$ cat config.mk
export PLATFORM = asap7
export DESIGN_NAME = bcd_up_counter_2d
export DESIGN_NICKNAME = d
export VERILOG_FILES = /design/src/rtl/seg7_defs_pkg.sv /design/src/rtl/bcd_up_counter_2d_digit.sv /design/src/rtl/bcd_up_counter_2d.sv
export SDC_FILE = /design/constraint.sdc
export NUM_CORES = 1
export LEC_CHECK = 0
export BUFFER_PORTS_ARGS = -buffer_cell BUFx2_ASAP7_75t_R
export CAP_MARGIN = 20
export CORE_MARGIN = 2
export CORE_UTILIZATION = 45
export CORNER = TC
export DETAILED_ROUTE_END_ITERATION = 8
export PLACE_DENSITY = 0.67
export RECOVER_POWER = 25
export SETUP_SLACK_MARGIN = 2.0
export SYNTH_ARGS = -nofsm -noshare
export SYNTH_HDL_FRONTEND = slang
export SYNTH_SLANG_ARGS = --single-unit
$ cat constraint.sdc
# times in ps, capacitances in fF
create_clock -name clk -period 667 [get_ports clk]
set_input_delay 133.4 -clock clk [delete_from_list [all_inputs] [get_ports clk]]
set_output_delay 133.4 -clock clk [all_outputs]
set_load 0.5 [all_outputs]
$ cat src/rtl/seg7_defs_pkg.sv
// rtl/seg7_defs_pkg.sv - shared active-low 7-segment patterns and BCD digit constants
//
// Purpose: one place for the {g,f,e,d,c,b,a} active-low digit patterns used by
// every display block, plus the BCD digit ceiling and a decode helper.
// Ports: none (package).
package seg7_defs;

   localparam logic [6:0] SEG_0   = 7'h40;
   localparam logic [6:0] SEG_1   = 7'h79;
   localparam logic [6:0] SEG_2   = 7'h24;
   localparam logic [6:0] SEG_3   = 7'h30;
   localparam logic [6:0] SEG_4   = 7'h19;
   localparam logic [6:0] SEG_5   = 7'h12;
   localparam logic [6:0] SEG_6   = 7'h02;
   localparam logic [6:0] SEG_7   = 7'h78;
   localparam logic [6:0] SEG_8   = 7'h00;
   localparam logic [6:0] SEG_9   = 7'h10;
   localparam logic [6:0] SEG_OFF = 7'h7F;

   localparam logic [3:0] BCD_9   = 4'd9;

   // Non-BCD codes blank the digit rather than show garbage.
   function automatic logic [6:0] seg7_decode(input logic [3:0] digit);
      case (digit)
         4'd0:    seg7_decode = SEG_0;
         4'd1:    seg7_decode = SEG_1;
         4'd2:    seg7_decode = SEG_2;
         4'd3:    seg7_decode = SEG_3;
         4'd4:    seg7_decode = SEG_4;
         4'd5:    seg7_decode = SEG_5;
         4'd6:    seg7_decode = SEG_6;
         4'd7:    seg7_decode = SEG_7;
         4'd8:    seg7_decode = SEG_8;
         4'd9:    seg7_decode = SEG_9;
         default: seg7_decode = SEG_OFF;
      endcase
   endfunction

endpackage

$ cat src/rtl/bcd_up_counter_2d_digit.sv
// rtl/bcd_up_counter_2d_digit.sv - one BCD digit register that counts up and wraps at a given value
//
// Purpose: single decade (or shorter) digit. Load has priority over increment.
// Ports:
//   clk         in   clock
//   reset       in   synchronous active-low clear
//   inc         in   advance by one (wraps to 0 when at_wrap)
//   load        in   preset digit from load_digit
//   load_digit  in 4 preset value
//   wrap_at     in 4 value after which the digit returns to 0
//   digit       out 4 registered digit
//   at_wrap     out  digit currently equals wrap_at
module bcd_digit_up (
   input  logic       clk,
   input  logic       reset,
   input  logic       inc,
   input  logic       load,
   input  logic [3:0] load_digit,
   input  logic [3:0] wrap_at,
   output logic [3:0] digit,
   output logic       at_wrap
);

   assign at_wrap = (digit == wrap_at);

   always_ff @(posedge clk) begin
      if (!reset) begin
         digit <= 4'd0;
      end else if (load) begin
         digit <= load_digit;
      end else if (inc) begin
         digit <= at_wrap ? 4'd0 : digit + 4'd1;
      end
   end

endmodule

$ cat src/rtl/bcd_up_counter_2d.sv
// rtl/bcd_up_counter_2d.sv - two-digit BCD up counter with prescaler tick, preset load and 7-seg outputs
//
// Purpose: counts 00..MAX_BCD on an internal prescaler tick, wraps to 00 with a
// one-cycle carry, accepts validated BCD presets, drives two active-low digits.
// Ports:
//   clk            in    system clock
//   reset          in    synchronous active-low clear of all state
//   enable         in    count on tick when 1, hold when 0
//   load           in    one-cycle preset request
//   load_val       in  8 BCD preset {tens, ones}
//   count_ones     out 4 ones digit
//   count_tens     out 4 tens digit
//   carry          out   one-cycle pulse on MAX_BCD -> 00
//   load_err       out   one-cycle pulse when a preset is rejected
//   tick           out   one-cycle prescaler tick
//   seg7_out       out 7 ones digit, active-low {g,f,e,d,c,b,a}
//   seg7_tens_out  out 7 tens digit, same encoding
module bcd_up_counter_2d
   import seg7_defs::*;
#(
   parameter int unsigned DIV_EXP  = 22,
   parameter logic [7:0]  MAX_BCD  = 8'h99,
   parameter bit          BLANK_LZ = 1'b0
) (
   input  logic       clk,
   input  logic       reset,
   input  logic       enable,
   input  logic       load,
   input  logic [7:0] load_val,
   output logic [3:0] count_ones,
   output logic [3:0] count_tens,
   output logic       carry,
   output logic       load_err,
   output logic       tick,
   output logic [6:0] seg7_out,
   output logic [6:0] seg7_tens_out
);

   localparam logic [3:0] MAX_ONES = MAX_BCD[3:0];
   localparam logic [3:0] MAX_TENS = MAX_BCD[7:4];
   localparam logic [DIV_EXP-1:0] PRESC_ONE = {{(DIV_EXP-1){1'b0}}, 1'b1};

   logic [DIV_EXP-1:0] prescaler;
   logic               load_ok;
   logic               do_load;
   logic               step;
   logic [3:0]         ones_wrap_at;
   logic               ones_at_wrap;
   logic               tens_at_wrap;
   logic               terminal;

   // Free-running divider; tick is the registered all-ones detect, so it is
   // high for the cycle after the prescaler sits at all-ones.
   always_ff @(posedge clk) begin
      if (!reset) begin
         prescaler <= '0;
         tick      <= 1'b0;
      end else begin
         prescaler <= prescaler + PRESC_ONE;
         tick      <= &prescaler;
      end
   end

   // Both nibbles must be decimal and the whole value within range. For valid
   // BCD a plain binary compare orders the same as the decimal value.
   assign load_ok = (load_val[3:0] <= BCD_9) && (load_val[7:4] <= BCD_9) &&
                    (load_val <= MAX_BCD);
   assign do_load = load && load_ok;

   // A load request (accepted or not) suppresses the step on that edge.
   assign step = tick && enable && !load;

   // In the top decade the ones digit wraps at MAX_BCD's ones, which makes the
   // terminal count a simultaneous wrap of both digits.
   assign ones_wrap_at = (count_tens == MAX_TENS) ? MAX_ONES : BCD_9;
   assign terminal     = ones_at_wrap && tens_at_wrap;

   bcd_digit_up u_ones (
      .clk        (clk),
      .reset      (reset),
      .inc        (step),
      .load       (do_load),
      .load_digit (load_val[3:0]),
      .wrap_at    (ones_wrap_at),
      .digit      (count_ones),
      .at_wrap    (ones_at_wrap)
   );

   bcd_digit_up u_tens (
      .clk        (clk),
      .reset      (reset),
      .inc        (step && ones_at_wrap),
      .load       (do_load),
      .load_digit (load_val[7:4]),
      .wrap_at    (MAX_TENS),
      .digit      (count_tens),
      .at_wrap    (tens_at_wrap)
   );

   always_ff @(posedge clk) begin
      if (!reset) begin
         carry    <= 1'b0;
         load_err <= 1'b0;
      end else begin
         carry    <= step && terminal;
         load_err <= load && !load_ok;
      end
   end

   assign seg7_out      = seg7_decode(count_ones);
   assign seg7_tens_out = (BLANK_LZ && (count_tens == 4'd0)) ? SEG_OFF
                                                             : seg7_decode(count_tens);

endmodule

After elaboration in Yosys (flattened, before gate mapping)
Memory sizes are Yosys's and may differ from the RTL's. A register that Yosys moved wholly into a read port is not among the register bits.
Cells that the tools add are included.

storage, ports and cells
  flip-flop bits (word level) = 33
  ROM bits = 224
  word-level logic and storage cells = 40
  memories kept = 2

memories
  memory           depth  bits a word  read ports  clocked after Yosys merged registers in  wr ports  RTL line             source
  (no name shown)  16     7            1           1                                        0         seg7_defs_pkg.sv:24  case (digit)
  (no name shown)  16     7            1           1                                        0         seg7_defs_pkg.sv:24

operators by class
  $add $sub $neg = 3
  magnitude comparators = 3
  eq/ne operators = 2
  multiplexer cells = 10
  reduce and logical (&&, ||, !) cells = 14

operators by type and width
  operator               number
  $mux 4                 10
  $add 22x1->22 const B  1
  $reduce_and 22->1      1
  $logic_and 1x1->1      9
  $add 4x1->4 const B    2
  $eq 4x4->1 const B     2
  $le 4x4->1 const B     2
  $le 8x8->1 const B     1
  $reduce_bool 2->1      2
  $logic_not 1->1        2

Depth between registers and ports, before layout
Gate-level depths: netlist (run 1).

  depth in word-level cells = 7
  mapped depth = 9
  gate-level depth less buffers = 8

Hierarchy
From an unflattened synthesis (run 1), not the netlist that was laid out.

unflattened totals
  cell total of the unflattened synthesis = 237
  area total of the unflattened synthesis = 29.058 um^2

by module, submodules not included
  module             times used  cells each  area an instance (um^2)
  bcd_up_counter_2d  1           159         19.814
  bcd_digit_up       2           39          4.622

Least setup slack after synthesis (run 1)
OpenSTA, ideal clock, no wires.

  path kind = input port to flip-flop
  start = in load_val[5]
  end = reg seg7_tens_out[0] (netlist name)
  library setup time = 20.0 ps
  arrival time = 394.3 ps
  data required time = 647.0 ps
  slack = 252.6 ps
  stages on the path = 9
  cell sequence = OA21x2 OR3x1 BUFx2 OA211x2 OR4x1 INVx1 AND3x1 OA21x2 AO21x1

on the way
  cells in the longest elaborated chain, start to end = 7
  elaborated cells on any way between the ends = 9
  those cells by class = order compare: 2; mux: 3; reduce/logical: 4

ends and longest elaborated chain
  element                                             RTL line                 source
  start: declaration                                  bcd_up_counter_2d.sv:29  input logic [7:0] load_val,
  branches (longest 5 deep; another with $le 8x8->1)  n/a
  $mux 4 (no source line) (*) (2 in series)           n/a

Mark *: on every way between the ends.
A chain may end at the register's enable or synchronous reset.

Worst setup path after layout (run 1)
  start = reg prescaler[0]
  end = reg prescaler[21]

on the way
  cells in the longest elaborated chain, start to end = 1

ends and longest elaborated chain
  element                   RTL line                 source
  start: declaration        bcd_up_counter_2d.sv:43  logic [DIV_EXP-1:0] prescaler;
  start signal: assignment  bcd_up_counter_2d.sv:59  prescaler <= prescaler + PRESC_ONE;
  $add 22x1->22             bcd_up_counter_2d.sv:59

Every way passes these cells.

==> results.yml, run 1 <==
synthesis:
  synthDominantCellAreaShare_pct: 42.3
  syn_nets: 263
  yosysWarnings: 1
  synthArstFlopShare_pct: 0
  netlist_area_um2: 32.4
  ys_seq_area_share_pct: 42.3
  synth.ff_latch_count: 47
  synth.area.top_cells: "DFFHQNx1 42%, INVx1 5.4%, AND3x1 5.1%"
  synthFlopType: "DFFHQNx1"
  yosysTopAreaCell: "DFFHQNx1"
  syn-mean-instance-area_um2: 0.129
  synthCells: 251
  synth.distinct_cells: 31
cts:
  clock-sinks: 47
  cts_inserted_buffers: 5
  ctsHtreeMaxLevel: 2
  root_buffer: "BUFx2"
  cts_setup_buffers: 0
  cts_resized: 0
  path_clk_slew_ps: 42
  cts-hold-fix-buffers: 0
  ctsLongestPathBuffers: 2
  cts_tree: "built"
  clkLatencyLatePin_ps: 56
placed_design:
  portBuffers: 36
  dp_hpwl_um: 430
  gp_congestion: 0.565
global_routing:
  grt_max_degree: 35
  grt_pass1_vias: 2008
  grt-ovfl-total: 0
  grt_pass1_wl_um: 905
  grt_use_total_pct: 4.40
worst_setup_path:
  required_ps: 712
  critPathArrivalTime_ps: 471
  path_max_fanout: 9
  crit_path_start_kind: "flip-flop"
  end_kind: "flip-flop"
  critPathKind: "flip-flop to flip-flop"
finish:
  layout_common_cells: "47 x DFFHQNx1, 42 x BUFx2, 40 x INVx1"
  layout-drive-gt1-share_pct: 33.8
  syn_to_final_growth_pct: 13.4
  antenna_cells: 0
  fin_nets: 298
  mostFrequentLayoutCell: "DFFHQNx1"
timing:
  final_hold_viol_count: 0
  fmaxAchievable_mhz: 2350
  fin_hold_ws_ps: 62.4
  min_period_ps: 426
  drv_slew: 0
  tightest_slew_ps: 121
  timing.final.crit_share_pct: 63.8
  setup_viol: 0
  fin_skew_ps: 6.61
  slew_headroom_pct: 62.1
  fin_setup_tns_ps: 0
  rsz0062_at_grt: "no"
floorplan:
  dieArea_um2: 156
  ios: 37
  num_rows: 30
  coreArea_um2: 68.2
  die_h_um: 12.5
  initial_core_util_pct: 47.5
  die_x_um: 12.5
run_status:
  status: "complete, no violations"
drt:
  drtIter0Drc: 87
  vias: 2202
  post-route-drc-count: 0
  postRouteAntennaNets: 0
  m3_length_um: 247
  m2Wirelength_um: 235
  finalWirelength_um: 557
  viasPerCell: 6.35
  wl_per_cell_um: 1.61
  wl_m4_um: 51
  drtPass1Iterations: 4
run:
  max-cap-violations: 0
power_and_ir_drop:
  peakVddDrop_uv: 1030
  p_leak_nw: 32.2
  powerDensity_mw_per_mm2: 4390
worst_hold_path:
  hold_path.class: "flip-flop to flip-flop"
-- report_power, final --
part	internal [W]	switching, W
Sequential	0.0000908	0.00000317
Clock	0.0000104	0.0000267
Combinational	0.0000160	0.0000143
Total	0.000117	0.0000442
-- flip-flops by register name, summed over array words and instances (netlist names) --
signal / count
prescaler: 22
seg7_out: 7
seg7_tens_out: 7
u_ones.digit: 4
u_tens.digit: 4
carry: 1
load_err: 1
tick: 1
-- synthesized netlist by cell type (2+ instances only) --
master    instances
DFFHQNx1         47
INVx1            40
AND3x1           19
AND2x2           18
AO21x1           16
OR3x1            14
NAND2x1          11
OAI21x1          11
OA21x2            9
XOR2x2            8
BUFx2             7
NOR2x1            6
OA211x2           5
OR5x1             5
AND4x1            4
OA22x2            4
OR2x2             4
OR4x1             4
AOI22x1           3
AND5x1            2
AO32x1            2
AOI21x1           2
XNOR2x2           2
-- final cells by class --
type,instances,area (µm²)
multi-input cells,156,16.4
repair buffers,36,2.62
clock inverters,2,0.146
fillers,369,31.4
inverters,40,1.75
flip-flops and latches,47,13.7
clock buffers,6,0.437
well taps,60,1.75
-- routing by layer --
| layer | vias up | global-route usage, % | share of wire, % |
|---|---|---|---|
| M4 | 22 | 1.80 | 9.2 |
| M1 | 926 | - | - |
| M7 | - | 0 | 0 |
| M3 | 112 | 7.88 | 44 |
| M5 | 0 | 1.44 | 3.9 |
| M2 | 1142 | 10.4 | 42 |
| M6 | 0 | 0 | 0 |
-- cell families (layout without fill, tap and decap cells) --
family / after synthesis / count (layout) / synth area share, %
buffers and inverters: 48 / 84 / 7.24
XOR/XNOR: 11 / 11 / 5.49
AO/OA/AOI/OAI: 57 / 57 / 20.1
AND/OR/NAND/NOR: 88 / 88 / 25.0
flip-flops: 47 / 47 / 42.3
-- through the flow --
stage | util (%) | std cells | cell area [µm²] | power, W | setup WS (ps)
after global routing | 53.9 | 347 | 36.8 | 0.000168 | 231
after floorplan | - | 251 | 32.4 | 0.000119 | 253
after detailed placement | 53.1 | 339 | 36.2 | 0.000129 | 207
final | 53.9 | 347 | 36.8 | 0.000161 | 241
after global placement | 53.1 | 339 | 36.2 | 0.000129 | 212
after CTS | 53.9 | 347 | 36.8 | 0.000163 | 240
-- worst paths after layout --
path,from,endpoint,slack (ps),cells past startpoint
worst max-delay path,prescaler[0],prescaler[21],241,7
worst max register to register,prescaler[0],prescaler[21],241,7
worst min-delay path,prescaler[21],tick,62,2
worst min register to register,prescaler[21],tick,62,2
-- critical path: stages, from the launching register on --
cell and delay (ps):
DFFHQNx1 74, OR5x1 67, OR5x1 68, OR5x1 81
OR4x1 57, NOR2x1 22, XNOR2x1 24, AND2x2 22
Power figures use the tool's default switching activity.
==> run 2: changes to the inputs <==
==> constraint.sdc (replaced) <==
# times in ps, capacitances in fF
create_clock -name clk -period 430 [get_ports clk]
set_input_delay 86 -clock clk [delete_from_list [all_inputs] [get_ports clk]]
set_output_delay 86 -clock clk [all_outputs]
set_load 0.5 [all_outputs]
==> run 2 against run 1 <==
Sequential power up 55%. Power up 54%. Critical path depth unchanged.
==> results.yml, run 2 (synthesis gave the netlist of run 1 again) <==
run_status:
  status: "complete, no violations"
power_and_ir_drop:
  total_power_w: 0.000248
  powerDensity_mw_per_mm2: 6700
  p_leak_nw: 32.8
  peakVddDrop_uv: 1600
worst_setup_path:
  end_kind: "flip-flop"
  r2r_slack_ps: 34
  crit_path_start_kind: "flip-flop"
  critPathArrivalTime_ps: 441
  required_ps: 475
  critPathKind: "flip-flop to flip-flop"
  path_max_fanout: 7
cts:
  ctsHtreeMaxLevel: 2
  root_buffer: "BUFx2"
  cts_inserted_buffers: 5
  clkLatencyLatePin_ps: 56
  cts_tree: "built"
  ctsLongestPathBuffers: 2
  path_clk_slew_ps: 40
  cts_resized: 0
  clock-sinks: 47
  cts_setup_buffers: 0
  cts-hold-fix-buffers: 0
finish:
  post-route-util_pct: 54.4
  fillCellCount: 361
  seq_area_um2: 13.7
  regMostFlops: "prescaler"
  largest_reg_flops: 22
  mostFrequentLayoutCell: "DFFHQNx1"
  layout_common_cells: "47 x DFFHQNx1, 45 x BUFx2, 40 x INVx1"
  multi_input_area_um2: 16.4
  finalInstanceArea_um2: 37.1
  fin_nets: 303
  antenna_cells: 0
  layout-drive-gt1-share_pct: 34.7
  syn_to_final_growth_pct: 14.4
drt:
  postRouteAntennaNets: 0
  wl_m4_um: 54
  drtIter0Drc: 107
  m2Wirelength_um: 240
  wl_per_cell_um: 1.58
  post-route-drc-count: 0
  drtPass1Iterations: 4
  finalWirelength_um: 555
  m3_length_um: 239
  vias: 2226
  dr.max_layer_used: "M5"
  viasPerCell: 6.34
timing:
  fin_skew_ps: 5.87
  min_period_ps: 396
  drv_slew: 0
  setup_viol: 0
  fin_setup_tns_ps: 0
  timing.final.crit_share_pct: 92.1
  fmaxAchievable_mhz: 2520
  final_hold_viol_count: 0
  tightest_slew_ps: 78.9
  rsz0062_at_grt: "no"
  layout_setup_ws_ps: 33.8
  slew_headroom_pct: 75.4
global_routing:
  grt_max_degree: 24
  grt-ovfl-total: 0
  grt_pass1_wl_um: 895
  grt_pass1_vias: 1979
  grt_use_total_pct: 4.36
worst_hold_path:
  hold_path.class: "flip-flop to flip-flop"
placed_design:
  gp_congestion: 0.567
  dp_hpwl_um: 431
  post_dp_cell_area_um2: 36.6
  dp_slack_ps: 35.3
  portBuffers: 36
floorplan:
  coreArea_um2: 68.2
  num_rows: 30
  die_h_um: 12.5
  die_x_um: 12.5
  initial_core_util_pct: 47.5
  dieArea_um2: 156
  ios: 37
run:
  max-cap-violations: 0
## run 2: cell types whose count changed in the layout (fill, tap and decap cells not counted)
cell,previous run,this run
BUFx3,0,2
BUFx2,42,45
INVx3,2,1
## run 2: layer usage
metal / GRT usage (%) / up-vias
M4: 1.82 / 22
M2: 10.3 / 1155
M1: - / 935
M7: 0 / -
M6: 0 / 0
M3: 7.74 / 114
M5: 1.47 / 0
## run 2: layout make-up
type	instances	share of cell area, %
inverter	40	4.72
timing repair buffer	41	8.13
clock buffer	6	1.18
tap	60	4.72
sequential	47	36.9
clock inverter	1	0.196
multi-input combinational	156	44.1
## run 2: final timing paths
check	start	end	depth (start not counted)
hold / removal	prescaler[12]	prescaler[12]	2
setup / recovery	prescaler[1]	prescaler[21]	7
setup reg to reg	prescaler[1]	prescaler[21]	7
hold reg to reg	prescaler[12]	prescaler[12]	2
## run 2: power breakdown
group / switching (W) / internal, W / leakage (nW)
sequential: 0.00000465 / 0.000141 / 10.4
combinational: 0.0000225 / 0.0000252 / 21.8
clock: 0.0000400 / 0.0000152 / 0.486
## run 2: worst max-delay path, stage by stage (launching register included)
cell and delay (ps):
DFFHQNx1 71, OR5x1 54, OR5x1 64, OR5x1 74
OR4x1 55, NOR2x1 21, XNOR2x1 24, AND2x2 22
## run 2: per-stage QoR
step / hold slack (ps) / std cells
floorplan: 62.9 / 251
global placement: 65.9 / 344
detailed placement: 65.1 / 344
CTS: 63.9 / 351
global route: 64.0 / 351
finish: 64.0 / 351
==> run 3: changes to the inputs <==
--- a/config.mk
+++ b/config.mk
@@ -6,7 +6,6 @@
 export NUM_CORES = 1
 export LEC_CHECK = 0
 export BUFFER_PORTS_ARGS = -buffer_cell BUFx2_ASAP7_75t_R
-export CAP_MARGIN = 20
 export CORE_MARGIN = 2
 export CORE_UTILIZATION = 45
 export CORNER = TC
@@ -16,4 +15,6 @@
 export SETUP_SLACK_MARGIN = 2.0
 export SYNTH_ARGS = -nofsm -noshare
 export SYNTH_HDL_FRONTEND = slang
+export SYNTH_HIERARCHICAL = 1
+export SYNTH_MINIMUM_KEEP_SIZE = 0
 export SYNTH_SLANG_ARGS = --single-unit
==> run 3 against run 2 <==
Utilization down 0.38 points. Worst setup slack worse by 9.0 ps. Critical endpoint is now seg7_out[3]. Largest power group unchanged. Clock skew down 0.091 ps.
==> results.yml, run 3 <==
global_routing:
  grt.m3_usage_pct: 6.93
  grt_pass1_vias: 1755
  grt_pass1_wl_um: 790
  grt_use_total_pct: 4.05
  use_m4_pct: 1.62
  busiest_layer: "M2"
  grt_max_degree: 35
  grtUsagem2_pct: 9.93
  grt-ovfl-total: 0
synthesis:
  synthFlopType: "DFFHQNx1"
  synth.most_common_cell: "DFFHQNx1"
  synthCells: 237
  yosysTopAreaCell: "DFFHQNx1"
  synthTopCellsByCount: "33 x DFFHQNx1, 28 x INVx1, 24 x AND3x1, 21 x AO21x1, 14 x AND2x2"
  synthArstFlopShare_pct: 0
  ys_seq_area_share_pct: 33.1
  synthDominantCellAreaShare_pct: 33.1
  synth.ff_latch_count: 33
  netlist_area_um2: 29.1
  syn-mean-instance-area_um2: 0.123
  synth.area.top_cells: "DFFHQNx1 33%, AND3x1 7.2%, AO21x1 6.3%"
  yosysWarnings: 34
  synth.distinct_cells: 28
worst_setup_path:
  r2r_slack_ps: 84
  cp_num_buf_inv: 2
  cp_top_family: "buffers and inverters"
  rr_startpoint: "prescaler[0]"
  critical_path.cell_chain: "INVx1 -> OR2x2 -> NOR2x1 -> AO21x1 -> AO221x1 -> BUFx2"
  r2r_end: "prescaler[20]"
  crit_cells: 6
  crit_path_start_kind: "flip-flop"
  critPathMaxStageDelay_ps: 78
  endpoint: "seg7_out[3]"
  critPathArrivalTime_ps: 319
  critPathKind: "flip-flop to primary output"
  end_kind: "primary output"
  worstSetupStartpoint: "u_ones/digit[1]"
  path_max_fanout: 15
  required_ps: 344
  crit_slowest_cell: "DFFHQNx1"
  reg2regPathDepth: 5
drt:
  post-route-drc-count: 0
  postRouteAntennaNets: 0
  drtIter0Drc: 74
  viasPerCell: 5.99
  drtPass1Iterations: 2
  finalWirelength_um: 486
  vias: 2002
  wl_per_cell_um: 1.46
finish:
  fin_nets: 287
  mostFrequentLayoutCell: "BUFx2"
  layout_common_cells: "41 x BUFx2, 33 x DFFHQNx1, 28 x INVx1"
  post-route-util_pct: 54.0
  regMostFlops: "prescaler"
  syn_to_final_growth_pct: 15.5
  layout-drive-gt1-share_pct: 30.4
  antenna_cells: 0
  reg.largest.list: "prescaler (22), u_ones/digit (4), u_tens/digit (4)"
  seq_area_um2: 9.62
  fillCellCount: 350
  largest_reg_flops: 22
  finalInstanceArea_um2: 33.6
  multi_input_area_um2: 17.2
cts:
  root_buffer: "BUFx2"
  ctsLongestPathBuffers: 2
  clkLatencyLatePin_ps: 52
  ctsHtreeMaxLevel: 2
  cts_tree: "built"
  cts_inserted_buffers: 5
  cts_resized: 0
  cts-hold-fix-buffers: 0
  cts_setup_buffers: 0
  path_clk_slew_ps: 34
  clock-sinks: 33
floorplan:
  ios: 37
  die_h_um: 12.0
  num_rows: 29
  die_x_um: 12.0
  dieArea_um2: 145
  coreArea_um2: 62.2
  initial_core_util_pct: 46.8
timing:
  final_hold_viol_count: 0
  fin_skew_ps: 5.78
  slew_headroom_pct: 61.6
  drv_slew: 0
  tightest_slew_ps: 123
  rsz0062_at_grt: "no"
  min_period_ps: 405
  timing.final.crit_share_pct: 94.2
  fmaxAchievable_mhz: 2470
  fin_setup_tns_ps: 0
  setup_viol: 0
power_and_ir_drop:
  seqPwrFrac_pct: 50.3
  p_sw_share_pct: 25.8
  pwr-share-comb_pct: 17.6
  power.share.clock_pct: 32.1
  p_int_w: 0.000141
  p_sw_w: 0.0000489
  powerDensity_mw_per_mm2: 5650
  p_leak_nw: 30.0
  peakVddDrop_uv: 1370
placed_design:
  portBuffers: 36
  post_dp_cell_area_um2: 32.8
  gp_congestion: 0.547
  dp_hpwl_um: 371
run:
  max-cap-violations: 0
worst_hold_path:
  hold-path-cell-count: 3
  hold_path.class: "input port to flip-flop"
run_status:
  status: "complete, no violations"
-- run 3: metal layers --
layer  up-vias  routed length (µm)
M3          83                 206
M7           -                   0
M5           0                  21
M6           0                   0
M4          22                  35
M2        1040                 222
M1         857                   -
-- run 3: through the flow --
step | hold slack [ps] | power, W | instances | worst slack, ps
after floorplan | 63.2 | 0.000124 | 243 | 117
after global placement | 65.8 | 0.000133 | 326 | 88.4
after detailed placement | 65.6 | 0.000133 | 326 | 83.0
after CTS | 55.2 | 0.000191 | 334 | 23.7
after global routing | 55.2 | 0.000196 | 334 | 9.79
final | 56.6 | 0.000190 | 334 | 24.8
-- run 3: area by class of cell --
class	count	share of cell area, %
repair buffers	36	7.82
well taps	58	5.04
multi-input cells	163	51.4
clock buffers	8	2.39
inverters	28	3.65
flip-flops and latches	33	28.7
tie cells	8	1.04
-- run 3: logic make-up (layout without fill, tap and decap cells) --
family | count (synthesis) | count (layout) | share of synthesized area (%)
other | 2 | 8 | 0.301
buffers and inverters | 39 | 72 | 7.23
flip-flops | 33 | 33 | 33.1
AND/OR/NAND/NOR | 89 | 89 | 27.6
AO/OA/AOI/OAI | 55 | 55 | 20.8
XOR/XNOR | 19 | 19 | 10.9
-- run 3: how the worst min path moves through the flow --
| stage | startpoint | endpoint | slack (ps) |
|---|---|---|---|
| detailed placement | prescaler[4] | prescaler[4] | 66 |
| global route | load | load_err | 55 |
| finish | load | load_err | 57 |
| CTS | load | load_err | 55 |
| global placement | prescaler[10] | prescaler[10] | 66 |
| floorplan | prescaler[19] | prescaler[19] | 63 |
-- run 3: worst reg2reg max path, stage by stage, from the launching register on --
cell,delay [ps]
DFFHQNx1,71
OR5x1,63
OR5x1,87
OR3x1,56
XOR2x2,40
AND2x2,19
-- run 3: power groups by stage --
| stage | registers (W) | logic [W] | clock network [W] |
|---|---|---|---|
| floorplan | 0.0000992 | 0.0000252 | 0 |
| global placement | 0.0000995 | 0.0000337 | 0 |
| detailed placement | 0.0000996 | 0.0000337 | 0 |
| CTS | 0.0000955 | 0.0000338 | 0.0000614 |
| global route | 0.0000956 | 0.0000356 | 0.0000647 |
| finish | 0.0000955 | 0.0000333 | 0.0000609 |
